**src/rtl/truth_table_capture.sv**
```systemverilog
// Sweeps all 64 six-input vectors onto a device, captures its output into a truth table,
// and reports ones-count and pass/fail against EXPECTED. Define MISR_EN to add a CRC-16 signature port.
module truth_table_capture #(
  parameter int          SETTLE   = 2,
  parameter logic [63:0] EXPECTED = 64'h0
) (
  input  logic        clk,
  input  logic        reset,
  input  logic        start,
  output logic [5:0]  vec,
  input  logic        x,
  output logic        busy,
  output logic        done,
  output logic [63:0] truth_table,
  output logic [6:0]  ones,
  output logic        pass
`ifdef MISR_EN
  ,
  output logic [15:0] misr
`endif
);

  typedef enum logic [1:0] {IDLE, RUN, FINISH} state_t;

  localparam logic [3:0] SETTLE_CNT = 4'(SETTLE);

  state_t     state_reg;
  logic [3:0] counter_reg;

`ifdef MISR_EN
  logic misr_fb;
  assign misr_fb = misr[15] ^ x;
`endif

  always_ff @(posedge clk) begin
    if (reset) begin
      state_reg   <= IDLE;
      counter_reg <= 4'd0;
      vec         <= 6'd0;
      busy        <= 1'b0;
      done        <= 1'b0;
      truth_table <= 64'h0;
      ones        <= 7'd0;
      pass        <= 1'b0;
`ifdef MISR_EN
      misr        <= 16'h0;
`endif
    end else begin
      done <= 1'b0;
      case (state_reg)
        IDLE: begin
          if (start) begin
            truth_table <= 64'h0;
            ones        <= 7'd0;
            pass        <= 1'b0;
`ifdef MISR_EN
            misr        <= 16'hFFFF;
`endif
            vec         <= 6'd0;
            counter_reg <= 4'd0;
            busy        <= 1'b1;
            state_reg   <= RUN;
          end
        end
        RUN: begin
          // x is sampled on the last edge of each vector's SETTLE+1 cycle hold
          if (counter_reg == SETTLE_CNT) begin
            truth_table[vec] <= x;
            ones             <= ones + {6'd0, x};
`ifdef MISR_EN
            misr             <= {misr[14:0], 1'b0} ^ (misr_fb ? 16'h1021 : 16'h0000);
`endif
            counter_reg      <= 4'd0;
            if (vec == 6'd63) state_reg <= FINISH;
            else              vec       <= vec + 6'd1;
          end else begin
            counter_reg <= counter_reg + 4'd1;
          end
        end
        FINISH: begin
          busy      <= 1'b0;
          done      <= 1'b1;
          pass      <= (truth_table == EXPECTED);
          vec       <= 6'd0;
          state_reg <= IDLE;
        end
        default: state_reg <= IDLE;
      endcase
    end
  end

endmodule
```
**config.mk**
```make
export PLATFORM = ihp-sg13g2
export DESIGN_NAME = truth_table_capture
export DESIGN_NICKNAME = d
export VERILOG_FILES = /design/src/rtl/truth_table_capture.sv
export SDC_FILE = /design/constraint.sdc
export NUM_CORES = 1
export LEC_CHECK = 0
export BUFFER_PORTS_ARGS = -buffer_cell sg13g2_buf_2
export CAP_MARGIN = 10
export CORE_MARGIN = 20
export CORE_UTILIZATION = 60
export DETAILED_ROUTE_END_ITERATION = 7
export GPL_ROUTABILITY_DRIVEN = 0
export GPL_TIMING_DRIVEN = 0
export PLACE_DENSITY = 0.95
export SYNTH_ARGS = -nofsm -noshare
export SYNTH_HDL_FRONTEND = slang
export SYNTH_SLANG_ARGS = --single-unit
```
**constraint.sdc**
```tcl
create_clock -name clk -period 2.35 [get_ports clk]
set_clock_uncertainty 0.05 [all_clocks]
set_input_delay 0.1175 -clock clk [delete_from_list [all_inputs] [get_ports clk]]
set_output_delay 0.1175 -clock clk [all_outputs]
set_load 0.01 [all_outputs]
```
Word level (Yosys, flattened, before mapping)

Index checks and enable logic that the tools add are counted.

Bits in registers: 86
Latch bits: 0
Memory bits (writable): 0
Memory bits (read-only): 0
Input bits: 4
Output and inout port bits: 80
Logic and storage cells: 57
Memories: 0

Add/sub/neg operators: 3
Multiply operators: 0
Divide/modulo/power cells: 0
Order comparisons: 2
Equal/unequal tests: 8
Shifts and indexed selects: 0
Multiplexer cells: 25
Bitwise operators: 0
Reduce and logical (&&, ||, !) cells: 11

Operators by type and width:

| kind                                                              | number |
|---|---|
| two-way mux 64 bit                                                | 2 |
| one-hot mux 64 bit (2 select lines)                               | 1 |
| bitwise mux 64 bit                                                | 1 |
| logical NOT 64 bit                                                | 1 |
| two-way mux 6 bit                                                 | 3 |
| one-hot mux 6 bit (3 select lines)                                | 1 |
| two-way mux 7 bit                                                 | 2 |
| one-hot mux 7 bit (2 select lines)                                | 1 |
| two-way mux 4 bit                                                 | 2 |
| inequality test 2 bit, second input constant                      | 4 |
| one-hot mux 4 bit (2 select lines)                                | 1 |
| adder 7 x 1 -> 7 bit                                              | 1 |
| < comparator 6 x 7 -> 1 bit, second input constant                | 1 |
| adder 6 x 1 -> 6 bit, second input constant                       | 1 |
| demux 1 bit (select 6 bit)                                        | 1 |
| == test 6 bit, second input constant                              | 1 |
| greater-or-equal comparator 6 x 1 -> 1 bit, second input constant | 1 |
| two-way mux 2 bit                                                 | 3 |
| AND reduction 3 bit                                               | 2 |
| adder 4 x 1 -> 4 bit, second input constant                       | 1 |
| == test 4 x 2 -> 1 bit, second input constant                     | 1 |
| two-way mux 1 bit                                                 | 4 |
| one-hot mux 1 bit (2 select lines)                                | 2 |
| one-hot mux 2 bit (2 select lines)                                | 1 |
| other kinds (8)                                                   | 10 |

Logic depth before layout (Yosys ltp)

Gate-level depths: netlist of run 1.

Depth in word-level cells: 7
Gate-level depth with buffers: 8
Mapped depth without buffers: 5

Worst setup path after synthesis of run 1

OpenSTA, ideal clock, no wires.

Path type: flip-flop to flip-flop
Start point: register counter_reg[1]
End point: register truth_table[32]
Library setup time: 138 ps
Arrival: 1040 ps
Data required time: 2162 ps
Setup slack: 1122 ps
Stages on the path, launching flop included: 8
Path buffers: 2
Period minus slack after synthesis: 1228 ps
Path through: dfrbpq_1 nor2b_2 a21o_1 buf_2 and4_1 buf_2 nand3_1 a221oi_1

Word-level cells in the longest chain between the ends: 3

RTL lines:

| element                         | RTL line | RTL |
|---|---|---|
| start: declaration              | 28       | `logic [3:0] counter_reg;` |
| start signal: assignment        | 77       | `counter_reg <= counter_reg + 4'd1;` |
| == test 4 x 2 -> 1 bit          | 67       | `if (counter_reg == SETTLE_CNT) begin` |
| inequality test 2 bit (no line) | -        |  |
| AND reduction 3 bit (no line)   | -        |  |
| end signal: assignment          | 42       | `truth_table <= 64'h0;` |
| end signal: assignment          | 53       | `truth_table <= 64'h0;` |
| end signal: indexed assignment  | 68       | `truth_table[vec] <= x;` |
| end: declaration                | 14       | `output logic [63:0] truth_table,` |

Every way passes these cells.
A chain may end at the register's enable or synchronous reset.

Worst setup path in the final report of run 1

Start point: register state_reg[0]
End point: register truth_table[29]

Word-level cells in the longest chain between the ends: 3
Elaborated cells on any way between the ends: 7
Those cells by class: eq/ne (3); mux (1); reduce/logical (3)

RTL lines:

| element                                                                      | RTL line | RTL |
|---|---|---|
| start: declaration                                                           | 27       | `state_t state_reg;` |
| start signal: assignment                                                     | 37       | `state_reg <= IDLE;` |
| start signal: assignment                                                     | 62       | `state_reg <= RUN;` |
| start signal: assignment                                                     | 74       | `if (vec == 6'd63) state_reg <= FINISH;` |
| == test 2 x 1 -> 1 bit / logical NOT 2 bit (equally long branches)           | 50       | `case (state_reg)` |
| inequality test 2 bit (no line) / nonzero test 2 bit (equally long branches) | -        |  |
| AND reduction 3 bit (no line)                                                | -        |  |

Parallel ways exist; a longest one is shown, timed or not.

==> results.md, run 1 <==
Floorplanning:
- The die is 154 µm wide.
- The height of the die is 154 µm.
- For this design the top-level I/O count stands at 84.
- For this configuration, the core starts out at a cell density of 0.627.
- The core footprint is 12400 µm².
- The flow inserted 0 tap cells.
- The die covers 23700 µm².
- The row count is 29.

Drt:
- The via count normalized by instance count is 6.72.
- In this run the remaining antenna-violating nets after routing total 0.
- Dividing the detail-routed wire length by the instance count gives 30.2 µm.
- For this block, wires on Metal2 add up to 9580 µm.
- The detailed router placed 4518 vias in this run.
- The total routed wirelength is 20300 µm.
- The number of iterations in the first detailed-routing pass is 5.
- After detailed routing, the number of remaining DRC violations is 0.
- In this run, the number of DRC markers left after iteration 0 of detailed routing was 548.
- The routed length on Metal3 is 8580 µm.
- The total length of routed Metal4 wires is 2070 µm.

Yosys:
- The combined area of all synthesized cells is 7790 µm².
- Counting instances in the post-synthesis netlist gives the leading cell types as sg13g2_dfrbpq_1, sg13g2_a21oi_1, sg13g2_a22oi_1, sg13g2_nor2_1, sg13g2_nand2_1.
- The share of Yosys cell area claimed by the top area cell type is 0.541.
- The mean instance size in the synthesized netlist is 17.4 µm².
- The count of warnings emitted by yosys is 1.
- The cell count after synthesis came out at 447.
- The dominant combinational cell family by area after synthesis is compound AO/OA/AOI/OAI gates.
- Of the total synthesized cell area, the portion taken by XOR and XNOR cells is 0.0112.
- Counting distinct cell types in the post-synthesis netlist gives 37.
- The most frequent cell after synthesis is sg13g2_dfrbpq_1.
- After synthesis, the cell types taking the most area are sg13g2_dfrbpq_1, sg13g2_a21oi_1, sg13g2_a22oi_1, sg13g2_nor4_1, sg13g2_nor2_1.
- Of all cell types, the one taking the most synthesized area is sg13g2_dfrbpq_1.
- For this run, the leading register cell type out of synthesis is sg13g2_dfrbpq_1.
- For this run, the register share of the synthesized area comes to 0.541.
- Counting flops and latches in the post-synthesis netlist gives 86.
- The fraction of the mapped netlist area in compound gates is 0.197.
- Of the post-synthesis cell area, the part taken by muxes is 0.00466.
- The synthesized-area fraction occupied by and/or/nand/nor cells is 0.191.

Setup path:
- The combined buffer and inverter count along the critical path is 6.
- The worst path arrival time is 2.36 ns.
- The endpoint type of the worst setup path is a flop.
- The largest incremental delay on the critical path is 0.45 ns.
- The critical path goes through buf_8 -> buf_1 -> o21ai_1 -> buf_2 -> buf_1 -> nor4_2 -> buf_8 -> buf_1 -> a22oi_1 -> a21oi_1.
- The cell family contributing the most delay on the critical path is buffers and inverters.
- STA classifies the critical path startpoint as a flop.
- Among the stages of the critical path, the cell type that occurs most often is sg13g2_buf_1.
- Among all stages on the critical path, the largest delay is contributed by sg13g2_nor4_2.
- The required time of the worst setup path is 2.50 ns.
- The type of the worst setup path is reg -> reg.
- Along the worst path, the maximum fanout reaches 8.

Layout:
- The number of antenna diodes in the final layout is 0.
- The number of flip-flops in the largest register is 64.
- The net count reported at finish is 668.
- The fraction of layout instances using a drive strength above 1 is 0.199.
- The number of non-filler instances in the completed layout is 672.
- Compared with the post-synthesis result, the final layout area differs by 26.1%.
- Ranked by flip-flop count, first place goes to truth_table.
- The post-route cell area is 9820 µm².
- The largest registers in the layout are truth_table: 64 flops, ones: 7 flops, vec: 6 flops.
- The share of the core filled with cells in the final layout is 0.791.
- The filler cells instantiated in the layout total 469.

Clock network:
- TritonCTS built the clock tree.
- The H-tree generated during clock tree synthesis spans 4 levels.
- The register clock-pin slew on the reported worst setup and hold paths is 0.04 ns.
- Hold repair after CTS inserted 0 buffers.
- The clock latency reported for the late side of the worst-skew pair is 0.34 ns.
- The post-CTS setup buffer count is 0.
- Gates resized during post-CTS repair numbered 0.
- TritonCTS created 17 clock buffers.
- The clock net in this run drives a total of 86 sinks.
- The clock root buffer is sg13g2_buf_4.
- The maximum clock insertion buffer count is 2.

STA:
- The smallest hold slack is 0.0149 ns.
- The post-route minimum period is 2.22 ns.
- Setup repair after global routing left no endpoint under its margin.
- The number of failing hold endpoints at the final stage is 0.
- The final max-slew violation count is 0.
- The final number of setup-violating endpoints is 0.
- The relative max-transition margin is 0.747.
- The fmax is 451 MHz.
- The part of the cycle the worst path needs is 0.943.
- The final total negative setup slack is 0 ns.
- The number of max-fanout violations in the final report is 1.
- Once routing completed, OpenROAD measured the worst setup slack at 0.135 ns.
- The actual transition at the worst max-transition pin is 0.634 ns.

Pwr:
- For this design the static power due to leakage is 232 nW.
- Power spread over the standard cell area amounts to 309 nW/µm².
- The total power after layout is 3.03 mW.
- The peak supply drop is 3.10 mV.

Global routing:
- For this run the aggregate overflow at the end of global routing stands at 0.
- The number of antenna violations at the first check in global routing is 0.
- The first global-routing pass estimated 30400 µm of wire.
- The global routing usage summed across all routing layers is 0.115.
- The via count of the first global-routing pass is 4227.
- Entering global routing, the biggest net connects 17 pins.

Placement:
- The area of placed instances is 9370 µm².
- The post-placement worst setup slack is 0.215 ns.
- The count of buffers from port buffering is 83.
- After legalization and detailed placement, the total HPWL measured 15700 µm.
- After detailed placement, the design holds a cell count of 645.

Outcome:
- The final reports fail on max-fanout violations.
- The run finished, with violations left.

Min path:
- The worst hold path belongs to the class in -> reg.

Run:
- The tool flagged a number of max-cap violations equal to 0.
power breakdown:
group          internal [mW]  switching [mW]
combinational         0.0342          0.0905
sequential              1.99         0.00427
clock                  0.527           0.389
cell type report:
class | instances | area [µm²] | share of cell area
plain buffers | 34 | 368 | 0.0375
clock buffers | 17 | 392 | 0.0399
clock inverters | 10 | 54.4 | 0.00554
inverters | 9 | 50.8 | 0.00517
multi-input cells | 317 | 3150 | 0.320
flip-flops and latches | 86 | 4210 | 0.429
tie cells | 86 | 624 | 0.0636
repair buffers | 113 | 971 | 0.0989
logic make-up after synthesis:
| group | Yosys count |
|---|---|
| xor+xnor | 6 |
| simple gates | 155 |
| buf+inv | 43 |
| other cells | 1 |
| compound gates | 154 |
| flops | 86 |
| mux | 2 |
worst min-delay path: cells and delay by family:
kind | cells | cell delay (ns)
buffers and inverters | 1 | 0.09
and+or+nand+nor | 2 | 0.10
xor gates and xnor gates | 1 | 0.08
metal layers:
| metal | global-route usage | part of all wire | vias up |
|---|---|---|---|
| Metal4 | 0.0136 | 0.10 | 14 |
| Metal1 | - | - | 2089 |
| Metal3 | 0.167 | 0.42 | 337 |
| Metal2 | 0.298 | 0.47 | 2078 |
| Metal5 | 0 | 0.0034 | - |
cell usage in the layout, fill, tap and decap left out, drive strengths merged:
master | netlist | final
or2 | 2 | 2
a21o | 9 | 9
or4 | 1 | 1
dfrbpq | 86 | 86
and2 | 9 | 9
nand3b | 3 | 3
and4 | 5 | 5
nor2b | 6 | 6
nand3 | 16 | 16
nand2b | 3 | 3
a21oi | 77 | 77
a221oi | 1 | 1
buf | 34 | 164
or3 | 1 | 1
and3 | 1 | 1
a22oi | 54 | 54
nand4 | 9 | 9
xor2 | 3 | 3
nand2 | 27 | 27
xnor2 | 3 | 3
nor2 | 31 | 31
tiehi | 1 | 86
nor3 | 17 | 17
inv | 9 | 19
nor4 | 24 | 24
mux2 | 2 | 2
o21ai | 13 | 13
final timing paths:
kind	start	endpoint	slack [ns]	cells past startpoint
worst max register to register	state_reg[0]$_SDFFE_PP0P_	truth_table[29]$_SDFFE_PP0P_	0.13	10
worst max-delay path	state_reg[0]$_SDFFE_PP0P_	truth_table[29]$_SDFFE_PP0P_	0.13	10
worst min-delay path	x	ones[2]$_SDFFE_PP0P_	0.01	4
worst min register to register	pass$_SDFFE_PP0P_	pass$_SDFFE_PP0P_	0.25	2
Power figures use the tool's default switching activity.
==> run 2, diff against run 1 <==
CORE_UTILIZATION = 61   (was 60)
CTS_BUF_LIST = sg13g2_buf_8   (was unset)
==> run 2 against run 1 <==
  * The flow still finishes with violations (max-fanout violations)
  * Total power rose by 0.58%
  * Worst setup slack got worse by 0.0029 ns
  * Sequential power hardly changed
  * Final cell count is the same
  * Combinational power rose by 3%
  * Critical path type unchanged
  * Largest cell class unchanged
  * Largest power group unchanged
==> results.md, run 2 (synthesis gave the netlist of run 1 again) <==
STA:
- The final max-slew violation count came to 0 (unchanged).
- The final number of setup-violating endpoints came to 0 (unchanged).
- The smallest hold slack came to 0.122 ns (+0.108 ns).
- The fmax was 451 MHz (-0.13%).
- The worst path setup slack after routing was 0.132 ns (-0.00285 ns).
- The post-route minimum period is 2.22 ns (+0.00285 ns).
- The actual transition at the worst max-transition pin is 0.598 ns (-0.0361 ns).
- The part of the cycle the worst path needs is 0.944 (+0.00121).
- Setup repair after global routing left no endpoint under its margin.
- The number of max-fanout violations in the final report is 1 (unchanged).
- The relative max-transition margin is 0.762 (+0.0144).
- The number of failing hold endpoints at the final stage is 0 (unchanged).
- The final total negative setup slack is 0 ns (unchanged).

Clock network:
- The post-CTS setup buffer count came to 0 (unchanged).
- The TritonCTS buffer count is 17 (unchanged).
- The CTS tree is built.
- The clock latency reported for the late side of the worst-skew pair was 0.23 ns (-0.11 ns).
- The register clock-pin slew on the reported worst setup and hold paths is 0.03 ns (about the same).
- The clock net sink count is 86 (unchanged).
- The tree is rooted in a sg13g2_buf_8.
- The number of H-tree levels came to 4 (unchanged).
- The cts-stage hold buffer count is 0 (unchanged).
- The maximum clock insertion buffer count is 2 (unchanged).
- The number of gates resized after CTS is 0 (unchanged).

Global routing:
- The largest net degree at the start of global routing came to 17 (unchanged).
- The number of antenna violations at the first check in global routing is 0 (unchanged).
- The via count of the first global-routing pass is 4319 (+2.2%).
- The overall overflow remaining after global route was 0 (unchanged).
- The global routing usage summed across all routing layers is 0.120 (+0.00503).
- The wire length of the first global-routing pass is 31400 µm (+3.2%).

Setup path:
- The cell that appears most often on the critical path is sg13g2_buf_1.
- The top fanout value on the critical path is 8 (unchanged).
- The critical-path cell with the highest stage delay is sg13g2_nor4_2.
- The endpoint type of the worst setup path is a flop.
- The critical path startpoint category is a flop.
- The worst path arrival time was 2.27 ns (-0.09 ns).
- The largest incremental delay on the critical path came to 0.47 ns (+0.02 ns).
- The required time of the worst setup path came to 2.40 ns (-0.10 ns).
- The critical path is of the reg -> reg type.
- Traced cell by cell, the critical path runs through buf_8 -> buf_1 -> o21ai_1 -> buf_2 -> buf_1 -> nor4_2 -> buf_8 -> buf_1 -> a22oi_1 -> a21oi_1.

Floorplanning:
- The height of the die is 153 µm (-0.61%).
- The initial core utilization is 0.630 (+0.00267).
- The count of boundary I/O pins is 84 (unchanged).
- The number of tap instances is 0 (unchanged).
- The row count is 29 (unchanged).
- The die area is 23400 µm² (-1.2%).
- The core footprint was 12400 µm² (-0.42%).
- The die extent in x is 153 µm (-0.61%).

Min path:
- The path category of the worst min-delay check is in -> reg.

Drt:
- The average wire per standard cell came to 31.4 µm (+3.9%).
- The residual DRC count is 0 (unchanged).
- The via count normalized by instance count is 6.97 (+3.7%).
- The post-detailed-route count of antenna-violating nets is 0 (unchanged).
- The number of iterations in the first detailed-routing pass is 5 (unchanged).
- The total routed wirelength came to 21100 µm (+3.9%).
- The initial detailed-routing violation count is 517 (-5.7%).
- The number of vias in the routed layout came to 4683 (+3.7%).

Layout:
- The share of the core filled with cells in the final layout came to 0.795 (+0.00410).
- The post-route cell area came to 9830 µm² (about the same).
- The number of flip-flops in the largest register is 64 (unchanged).
- The number of fill cells in the layout came to 492 (+4.9%).
- The fraction of layout instances using a drive strength above 1 is 0.199 (unchanged).
- The area added between synthesis and finish is 26.2% (about the same).
- More flip-flops sit in one register than any other, and that register is truth_table.
- The library cells used most frequently in the layout, excluding fill and tap cells, are sg13g2_buf_2, sg13g2_dfrbpq_1, sg13g2_tiehi.
- The largest registers in the layout are truth_table: 64 flops, ones: 7 flops, vec: 6 flops.
- The net count reported at finish is 668 (unchanged).
- The number of antenna repair diodes was 0 (unchanged).
- The commonest non-fill, non-tap cell in the layout is sg13g2_buf_2.

Run:
- The reported max-cap violation count is 0 (unchanged).

Pwr:
- The clock network power share came to 0.304 (+0.002).
- The power share of the combinational group is 0.042 (about the same).
- The peak supply drop is 3.56 mV (+15%).
- The total power divided by cell area is 310 nW/µm² (+0.48%).
- The leakage power is 225 nW (-2.9%).
- The sequential fraction of design power came to 0.654 (-0.003).
- The cell-internal power is 2.56 mW (+0.60%).
- The switching power summed over all nets came to 0.486 mW (+0.47%).
- The net switching fraction of the power is 0.160 (-0.000164).

Placement:
- The post-placement worst setup slack is 0.252 ns (+0.0370 ns).
- The count of buffers from port buffering is 83 (unchanged).
- The placed wire-length estimate is 15900 µm (+1.8%).
- The area of placed instances is 9370 µm² (unchanged).

Outcome:
- The flow ran to the end, but the final reports show violations.
- The final reports fail on max-fanout violations.
==> run 2: worst paths after layout <==
check,start,to,slack [ns],cells after the start
setup reg to reg,state_reg[0]$_SDFFE_PP0P_,truth_table[61]$_SDFFE_PP0P_,0.13,10
setup / recovery,state_reg[0]$_SDFFE_PP0P_,truth_table[61]$_SDFFE_PP0P_,0.13,10
hold reg to reg,pass$_SDFFE_PP0P_,pass$_SDFFE_PP0P_,0.25,2
hold / removal,x,ones[2]$_SDFFE_PP0P_,0.12,4
==> run 2: metrics by stage <==
stage               power [mW]  cells
global placement          2.12    615
finish                    3.05    672
detailed placement        2.13    645
CTS                       3.04    672
global route              3.11    672
floorplan                 2.09    532
==> run 2: per-layer routing <==
layer   vias up  wire length (µm)  track usage
Metal5        -               119            0
Metal4       21              3080       0.0226
Metal3      460              8350        0.171
Metal2     2126              9540        0.307
Metal1     2076                 -            -
==> run 2: power groups by stage <==
stage                     Clock, mW  Combinational [mW]  Sequential [mW]
after CTS                     0.926               0.122             1.99
after detailed placement          0               0.120             2.01
after floorplan                   0              0.0767             2.01
after global placement            0               0.106             2.01
final                         0.927               0.129             1.99
after global routing          0.982               0.139             1.99
==> run 2: worst max-delay path, delay by kind of cell, from the launching register on <==
kind | cells | cell delay [ns]
AND/OR/NAND/NOR | 1 | 0.47
buffers and inverters | 6 | 0.97
AO/OA/AOI/OAI | 3 | 0.38
flip-flops | 1 | 0.22
==> run 2: cell type report <==
class	count	area, µm²	area share
plain buffers	34	368	0.0375
multi-input cells	317	3150	0.320
clock inverters	10	54.4	0.00554
repair buffers	113	971	0.0988
flip-flops and latches	86	4210	0.429
inverters	9	50.8	0.00517
clock buffers	17	401	0.0408
tie cells	86	624	0.0635
